--- src/rtl/scoreboard.sv ---
// scoreboard -- per-register pending-write tracker for an in-order issue stage.
//
// Each of the 8 architectural registers has a 2-bit count of writes issued
// but not yet written back. Decode is stalled on a RAW hazard, meaning a
// source register is still busy. Decode is also stalled when the destination
// count is already saturated at 3. WAW alone never stalls below count 3.
//
// Ports:
//   clk, reset                      clock, asynchronous active-high reset
//   iss_valid                       decode presents an instruction
//   iss_ra1/ra2, iss_use1/use2      source addresses and their read enables
//   iss_wr, iss_wa                  destination write enable and address
//   wb_we3/we4, wb_wa3/wa4          writeback ports (mirror regfile we3/we4, wa3/wa4)
//   stall, iss_accept               combinational issue handshake
//   busy[7:0], inflight[4:0]        registered pending view (no lag vs counts)
//   sb_err                          registered sticky underflow flag
//
// Configuration:
//   SCOREBOARD_FWD_EN  when defined, a source whose only pending write is
//                      being written back this cycle does not stall. The
//                      regfile writes on negedge, so the data is already
//                      valid later in the same cycle.
module scoreboard (
    input  logic       clk,
    input  logic       reset,
    input  logic       iss_valid,
    input  logic [2:0] iss_ra1,
    input  logic [2:0] iss_ra2,
    input  logic       iss_use1,
    input  logic       iss_use2,
    input  logic       iss_wr,
    input  logic [2:0] iss_wa,
    input  logic       wb_we3,
    input  logic       wb_we4,
    input  logic [2:0] wb_wa3,
    input  logic [2:0] wb_wa4,
    output logic       stall,
    output logic       iss_accept,
    output logic [7:0] busy,
    output logic [4:0] inflight,
    output logic       sb_err
);

    logic [1:0] cnt_q [8];
    logic [1:0] cnt_d [8];
    logic [7:0] busy_q, busy_d;
    logic [4:0] inflight_q, inflight_d;
    logic       sb_err_q, sb_err_d;
    logic       byp1, byp2;

`ifdef SCOREBOARD_FWD_EN
    // Bypass only when the writeback in flight is the last pending write.
    // An older write completing would leave a newer one still outstanding.
    assign byp1 = (cnt_q[iss_ra1] == 2'd1) &&
                  ((wb_we3 && (wb_wa3 == iss_ra1)) || (wb_we4 && (wb_wa4 == iss_ra1)));
    assign byp2 = (cnt_q[iss_ra2] == 2'd1) &&
                  ((wb_we3 && (wb_wa3 == iss_ra2)) || (wb_we4 && (wb_wa4 == iss_ra2)));
`else
    assign byp1 = 1'b0;
    assign byp2 = 1'b0;
`endif

    // Stall looks at the current counts only. A writeback freeing a
    // saturated destination becomes visible on the following cycle.
    always_comb begin
        stall = iss_valid &&
                ((iss_use1 && busy_q[iss_ra1] && !byp1) ||
                 (iss_use2 && busy_q[iss_ra2] && !byp2) ||
                 (iss_wr && (cnt_q[iss_wa] == 2'd3)));
        iss_accept = iss_valid && !stall;
    end

    // busy and inflight are derived from the next counts, so they
    // register in step with the counters.
    always_comb begin
        sb_err_d   = sb_err_q;
        inflight_d = 5'd0;
        busy_d     = 8'h00;
        for (int r = 0; r < 8; r++) begin
            logic       inc;
            logic [1:0] dec;
            logic [2:0] tmp;
            logic [2:0] nxt;
            inc = iss_accept && iss_wr && (iss_wa == 3'(r));
            dec = {1'b0, (wb_we3 && (wb_wa3 == 3'(r)))} +
                  {1'b0, (wb_we4 && (wb_wa4 == 3'(r)))};
            // Increment only happens below 3 (a full count stalls), so tmp <= 3.
            tmp = {1'b0, cnt_q[r]} + {2'b00, inc};
            nxt = 3'd0;
            if (tmp < {1'b0, dec}) begin
                cnt_d[r] = 2'd0;
                sb_err_d = 1'b1;
            end else begin
                nxt      = tmp - {1'b0, dec};
                cnt_d[r] = nxt[1:0];
            end
            busy_d[r]  = (cnt_d[r] != 2'd0);
            inflight_d = inflight_d + {3'b000, cnt_d[r]};
        end
    end

    always_ff @(posedge clk or posedge reset) begin
        if (reset) begin
            for (int r = 0; r < 8; r++) cnt_q[r] <= 2'd0;
            busy_q     <= 8'h00;
            inflight_q <= 5'd0;
            sb_err_q   <= 1'b0;
        end else begin
            for (int r = 0; r < 8; r++) cnt_q[r] <= cnt_d[r];
            busy_q     <= busy_d;
            inflight_q <= inflight_d;
            sb_err_q   <= sb_err_d;
        end
    end

    assign busy     = busy_q;
    assign inflight = inflight_q;
    assign sb_err   = sb_err_q;

endmodule

--- config.mk ---
export PLATFORM = ihp-sg13g2
export DESIGN_NAME = scoreboard
export DESIGN_NICKNAME = d
export VERILOG_FILES = /design/src/rtl/scoreboard.sv
export SDC_FILE = /design/constraint.sdc
export NUM_CORES = 1
export LEC_CHECK = 0
export BUFFER_PORTS_ARGS = -buffer_cell sg13g2_buf_2
export CORE_MARGIN = 25
export CORE_UTILIZATION = 56
export DETAILED_ROUTE_END_ITERATION = 6
export PLACE_DENSITY = 0.77
export SLEW_MARGIN = 25
export SYNTH_ARGS = -nofsm -noshare
export SYNTH_HDL_FRONTEND = slang
export SYNTH_SLANG_ARGS = --single-unit
export TNS_END_PERCENT = 5
--- constraint.sdc ---
create_clock -name clk -period 7.13 [get_ports clk]
set_input_delay 0.713 -clock clk [delete_from_list [all_inputs] [get_ports clk]]
set_output_delay 0.713 -clock clk [all_outputs]
set_load 0.03 [all_outputs]
==> impl_metrics.csv, run 1 <==
group,metric,value,unit
worst_setup_path,critPathRequiredTime,7.22,ns
synth,synth_top_area_share,25.1,%
synth,synth_nets,473,
worst_setup_path,worst_setup_path_start_kind,"input port",
global_route,grt_start_max_net_pins,9,
clock_network,post-cts-setup-buffers,0,
final_layout,area_growth,2.42,%
final_layout,final_cells,485,
sta,rsz0062_at_grt,"false",
synth,yosysUniqueCellTypes,39,
synth,syn_avg_cell_area,13.0,µm²
min_path,min-delay-path-class,"register to register",
routing,top_layer_used,"Metal5",
final_layout,final_nets,508,
synth,yosysWarnings,1,
synth,yosys.area.top_type,"dfrbpq_1",
global_route,grt_pass1_wl,19000,µm
worst_setup_path,worst-endpoint-arrival,4.46,ns
clock_network,cts_max_path_buffers,2,
routing,vias_per_cell,6.57,
routing,post-route-drc-count,0,
worst_setup_path,crit_chain,"buf_2 -> buf_1 -> nand3b_1 -> nand4_1 -> and4_1 -> a221oi_1 -> buf_1 -> buf_1 -> buf_1 -> buf_1 -> buf_1 -> a21oi_1 -> nor4_2 -> xnor2_1 -> xor2_1 -> xnor2_1 -> xnor2_1 -> mux2_2 -> a22oi_1 -> o21ai_1 -> a21o_1 -> o21ai_1",
clock_network,clockRootBuffer,"buf_4",
synth,syn-instance-count,450,
sta,holdWs,0.416,ns
clock_network,cts_tree,"done",
sta,relSlewSlack,80.2,%
sta,setup_ws,2.76,ns
synth,synth_area_leaders,"dfrbpq_1 25%, xnor2_1 6.5%, a21oi_1 5.9%, nand2_1 5.3%, o21ai_1 5.0%",
power,leakage,271,nW
worst_setup_path,rr_endpoint,"inflight[4]",
floorplanning,core,0.00995,mm²
global_route,grt_antenna_before_repair,0,
floorplanning,tapcell.inserted,0,
routing,final_antenna_net_count,0,
routing,drtPass1Iterations,4,
place,dp_hpwl,9650,µm
floorplanning,die_area,0.0232,mm²
sta,setup_violations,0,
synth,synth_seq_cells,30,
sta,timing.setup.tns,0,ns
worst_setup_path,crit_fanout,8,
floorplanning,die_x,152,µm
routing,vias,3186,
place,io_buffers,38,
sta,report.final.slew_viol_count,0,
run_status,status,"finished, final reports clean",
sta,skew,0.00956,ns
global_route,grt-ovfl-total,0,
floorplanning,pin_count,39,
worst_setup_path,cp_slowest_cell,"a221oi_1",
worst_setup_path,crit_type,"input port to register",
synth,ys_seq_area_share,25.1,%
clock_network,clk_pin_slew_worst_paths,0.04,ns
worst_setup_path,endpoint_kind,"register",
worst_setup_path,crit_start,"iss_wa[1]",
floorplanning,die_h,152,µm
worst_setup_path,endpoint,"inflight[4]",
final_layout,drive_gt1_share,13.6,%
synth,synthesis.area,0.00584,mm²
place,post-place-ws,2.58,ns
power,irDropWorstVdd,1.10,mV
floorplanning,fp-row-count,26,
routing,route.final.wire_length,11700,µm
worst_setup_path,reg2reg_depth,20,
routing,drt_iter0_markers,277,
worst_setup_path,timing.rr.start,"cnt_q[12]",
clock_network,ctsHoldBuffers,0,
clock_network,cts_resized,0,
routing,wirelength_metal2,6370,µm
sta,max_freq,229,MHz
routing,wl_metal3,4880,µm
place,gp_congestion,0.522,
clock_network,clkLatencyLatePin,0.23,ns
place,placedCellCount,474,
worst_setup_path,reg2reg_slack,3.25,ns
power,p_per_area,99.9,mW/mm²
routing,wl_metal4,454,µm
sta,fin_crit_sh,61.2,%
synth,synth_flop_cell,"dfrbpq_1",
floorplanning,initial_core_util,58.7,%
sta,finalHoldViolCount,0,
sta,tightest_slew,0.497,ns
clock_network,htree_num_levels,3,
final_layout,diodes,0,
worst_setup_path,max_stage_delay,0.40,ns
sta,drv_fanout,0,
job,drv.max_cap_violation_count,0,
global_route,grt_pass1_vias,3005,
sta,layout_min_cycle_time,4.37,ns
routing,routedWlPerCell,24.1,µm
clock_network,clkSinkCount,30,
worst_setup_path,worst_path_most_repeated_cell,"buf_1",
global_route,track_usage,6.89,%
clock_network,numCtsBuffers,9,
-- synthesized netlist by cell type, types with 2 or more instances --
cell / count
nand2b_1: 15
mux2_1: 5
buf_1: 8
xor2_1: 6
a21oi_1: 38
and3_1: 5
or2_1: 11
a21o_1: 20
nor4_1: 5
nand2_1: 43
and2_1: 11
nor2b_1: 11
mux2_2: 5
nand3b_1: 8
nand2_2: 2
nand4_1: 7
o21ai_1: 32
mux4_1: 2
a221oi_1: 7
nor2b_2: 2
dfrbpq_1: 30
buf_16: 3
nor2_2: 3
xnor2_1: 26
or4_1: 5
inv_2: 4
a22oi_1: 6
nor3_1: 19
buf_8: 4
buf_4: 7
and4_1: 5
nor2_1: 32
nand3_1: 23
buf_2: 7
inv_1: 29
-- flip-flops by register name, summed over array words and instances, names as in the netlist --
signal    cells
cnt_q        16
inflight      5
busy          8
sb_err        1
-- logic make-up (layout without fill, tap and decap cells) --
family | after synthesis | in the layout | synth area share (%)
simple gates | 211 | 211 | 33.3
mux | 12 | 12 | 4.56
flops | 30 | 30 | 25.1
buf+inv | 62 | 97 | 11.0
compound gates | 103 | 103 | 18.1
xor+xnor | 32 | 32 | 7.95
-- through the flow --
step / total power [W] / utilization [%] / area, µm²
2_1_floorplan: 0.000476 / - / 5840
3_3_place_gp: 0.000502 / 58.7 / 5840
3_5_place_dp: 0.000508 / 58.7 / 5840
4_1_cts: 0.000600 / 60.1 / 5990
5_1_grt: 0.000632 / 60.1 / 5990
6_report: 0.000598 / 60.1 / 5990
-- power by group --
part	switching [W]	total, W	internal (W)
Clock	0.0000435	0.0000906	0.0000469
Sequential	0.0000181	0.000287	0.000269
Combinational	0.000127	0.000220	0.0000930
Total	0.000188	0.000598	0.000409
-- worst min path at each step --
| stage | start | endpoint | slack, ns | cells after the start |
|---|---|---|---|---|
| 6_report | cnt_q[11] | cnt_q[11] | 0.42 | 2 |
| 5_1_grt | cnt_q[11] | cnt_q[11] | 0.44 | 2 |
| 4_1_cts | cnt_q[11] | cnt_q[11] | 0.41 | 2 |
| 3_5_place_dp | cnt_q[11] | cnt_q[11] | 0.40 | 2 |
| 3_3_place_gp | cnt_q[11] | cnt_q[11] | 0.40 | 2 |
| 2_1_floorplan | cnt_q[11] | cnt_q[10] | 0.34 | 2 |
-- placed cells by master, fill, tap and decap left out, types with 4 or more instances in the layout --
cell and n:
nand2_1 43, a21oi_1 38, buf_2 38, o21ai_1 32, nor2_1 32, inv_1 31, dfrbpq_1 30, xnor2_1 26
nand3_1 23, a21o_1 20, nor3_1 19, nand2b_1 15, buf_1 15, nor2b_1 11, or2_1 11, and2_1 11
buf_4 9, nand3b_1 8, nand4_1 7, a221oi_1 7, a22oi_1 6, xor2_1 6, mux2_1 5, and4_1 5
nor4_1 5, and3_1 5, or4_1 5, mux2_2 5, inv_2 4
-- routing by layer --
layer,up-vias,GRT usage [%]
Metal5,-,0
Metal4,2,0
Metal3,98,10.1
Metal2,1443,18.5
Metal1,1643,-
-- critical path, delay by kind of cell --
kind            cells  cell delay, ns
compound gates      6            0.97
xor+xnor            4            0.88
buf+inv             7            1.06
simple gates        4            0.59
mux                 1            0.23
-- cell type report --
type	count	area (µm²)
fillers	570	3970
multi-input cells	358	3730
flip-flops and latches	30	1470
repair buffers	53	454
inverters	33	187
clock buffers	9	131
clock inverters	2	10.9
(Power assumes the default switching activity.)
==> inputs of run 2 (changes only) <==
==> constraint.sdc (replaced) <==
create_clock -name clk -period 4.2 [get_ports clk]
set_input_delay 0.42 -clock clk [delete_from_list [all_inputs] [get_ports clk]]
set_output_delay 0.42 -clock clk [all_outputs]
set_load 0.03 [all_outputs]
==> run 2 against run 1 <==
Register-to-register slack lost 2.6 ns. Cell count grew 0.62%. Global-route usage is essentially flat. Sequential cell count is the same. Worst hold slack lost 0.0048 ns. Sequential power grew 70%. Critical endpoint unchanged. Highest routed layer is now Metal4.
==> impl_metrics.csv, run 2 (same netlist as run 1, synthesis figures left out) <==
group,metric,value,unit
global_route,grt_pass1_vias,3015,
global_route,grt-ovfl-total,0,
place,gp_congestion,0.530,
clock_network,cts_max_path_buffers,2,
floorplanning,pin_count,39,
worst_setup_path,endpoint_kind,"register",
routing,drt_iter0_markers,272,
min_path,hp-start,"cnt_q[11]",
final_layout,largest_register_ffs,16,
sta,rsz0062_at_grt,"false",
worst_setup_path,crit_start,"iss_wa[1]",
place,io_buffers,38,
routing,vias,3225,
floorplanning,die_h,152,µm
global_route,track_usage,6.90,%
sta,relSlewSlack,82.9,%
sta,tightest_slew,0.429,ns
routing,wirelength_metal2,6170,µm
worst_setup_path,crit_fanout,8,
sta,finalHoldViolCount,0,
routing,wl_metal3,4800,µm
worst_setup_path,worst_setup_path_start_kind,"input port",
min_path,min-delay-path-class,"register to register",
final_layout,final_cell_mix,"43 x nand2_1, 38 x a21oi_1, 38 x buf_2",
sta,setup_violations,0,
sta,holdWs,0.412,ns
floorplanning,fp-row-count,26,
power,leakage,268,nW
floorplanning,tapcell.inserted,0,
worst_setup_path,worst_path_most_repeated_cell,"buf_1",
worst_setup_path,crit_chain,"buf_2 -> buf_1 -> nand3b_1 -> nand4_1 -> and4_1 -> a221oi_1 -> buf_1 -> buf_1 -> buf_1 -> a21o_1 -> nand4_1 -> inv_1 -> xnor2_1 -> xor2_1 -> xnor2_1 -> xnor2_1 -> mux2_2 -> a22oi_1 -> o21ai_1 -> a21o_1 -> o21ai_1",
clock_network,clk_pin_slew_worst_paths,0.04,ns
global_route,grt_antenna_before_repair,0,
clock_network,clkSinkCount,30,
routing,wl_metal4,655,µm
final_layout,final_nets,511,
clock_network,post-cts-setup-buffers,0,
worst_setup_path,critPathRequiredTime,4.29,ns
final_layout,final_common_cell,"nand2_1",
floorplanning,initial_core_util,58.7,%
clock_network,htree_num_levels,3,
clock_network,cts_resized,0,
sta,timing.setup.tns,0,ns
worst_setup_path,crit_type,"input port to register",
final_layout,final_area,0.00601,mm²
floorplanning,core,0.00995,mm²
clock_network,ctsHoldBuffers,0,
sta,report.final.slew_viol_count,0,
clock_network,clockRootBuffer,"buf_4",
worst_setup_path,max_stage_delay,0.38,ns
routing,final_antenna_net_count,0,
clock_network,numCtsBuffers,9,
routing,post-route-drc-count,0,
worst_setup_path,timing.rr.start,"cnt_q[4]",
global_route,grt_pass1_wl,18800,µm
final_layout,regMostFlops,"cnt_q",
routing,drtPass1Iterations,4,
job,drv.max_cap_violation_count,0,
power,irDropWorstVdd,1.57,mV
sta,max_freq,266,MHz
run_status,status,"finished, final reports clean",
global_route,grt_start_max_net_pins,9,
worst_setup_path,worst-endpoint-arrival,3.85,ns
clock_network,cts_tree,"done",
worst_setup_path,cp_slowest_cell,"a221oi_1",
floorplanning,die_area,0.0232,mm²
sta,layout_min_cycle_time,3.76,ns
routing,routedWlPerCell,23.8,µm
final_layout,drive_gt1_share,13.5,%
clock_network,clkLatencyLatePin,0.23,ns
sta,skew,0.00777,ns
routing,route.final.wire_length,11600,µm
sta,drv_fanout,0,
floorplanning,die_x,152,µm
final_layout,fillCellCount,571,
sta,fin_crit_sh,89.5,%
final_layout,final_cells,488,
final_layout,diodes,0,
power,p_per_area,169,mW/mm²
place,dp_hpwl,9560,µm
final_layout,area_growth,2.79,%
routing,vias_per_cell,6.61,
power,power.total,0.00101,W
place,placedCellCount,477,
place,placed_area,0.00587,mm²
## run 2: changes by cell type in the layout (fill, tap and decap cells not counted), sizes merged
cell / before / now
buf: 62 / 65
## run 2: critical path, delay by kind of cell
kind,cells,cell delay (ns)
AO/OA/AOI/OAI,6,0.96
XOR/XNOR,4,0.82
buffers and inverters,6,0.90
multiplexers,1,0.23
AND/OR/NAND/NOR,4,0.53
## run 2: path summary, 6_finish.rpt
kind | cells past startpoint | slack [ns] | endpoint
worst max-delay path | 21 | 0.44 | inflight[4]
worst min-delay path | 2 | 0.41 | cnt_q[11]
worst max register to register | 19 | 0.62 | inflight[4]
worst min register to register | 2 | 0.41 | cnt_q[11]
max in group asynchronous | 4 | 3.11 | cnt_q[15]
min in group asynchronous | 2 | 0.56 | cnt_q[3]
## run 2: final cells by class
cell class / count / area, µm² / share of cell area, %
clock inverters: 2 / 10.9 / 0.181
inverters: 33 / 187 / 3.11
multi-input cells: 358 / 3730 / 62.2
repair buffers: 56 / 475 / 7.91
clock buffers: 9 / 131 / 2.17
flip-flops and latches: 30 / 1470 / 24.5
## run 2: power by group
group	switching, W	total [W]	internal, W
clock	0.0000722	0.000152	0.0000796
combinational	0.000214	0.000373	0.000159
sequential	0.0000311	0.000488	0.000457
## run 2: per-stage QoR
step / util [%] / setup slack, ns
finish: 60.4 / 0.440
global placement: 58.9 / 0.405
CTS: 60.4 / 0.459
floorplan: - / 1.18
detailed placement: 58.9 / 0.258
global route: 60.4 / 0.141
## run 2: layer usage
metal   track usage, %  vias to the layer above  share of wire (%)
Metal5               0                        -                  0
Metal4               0                        0                5.6
Metal3            9.93                      107                 41
Metal2            18.7                     1461                 53
Metal1               -                     1657                  -
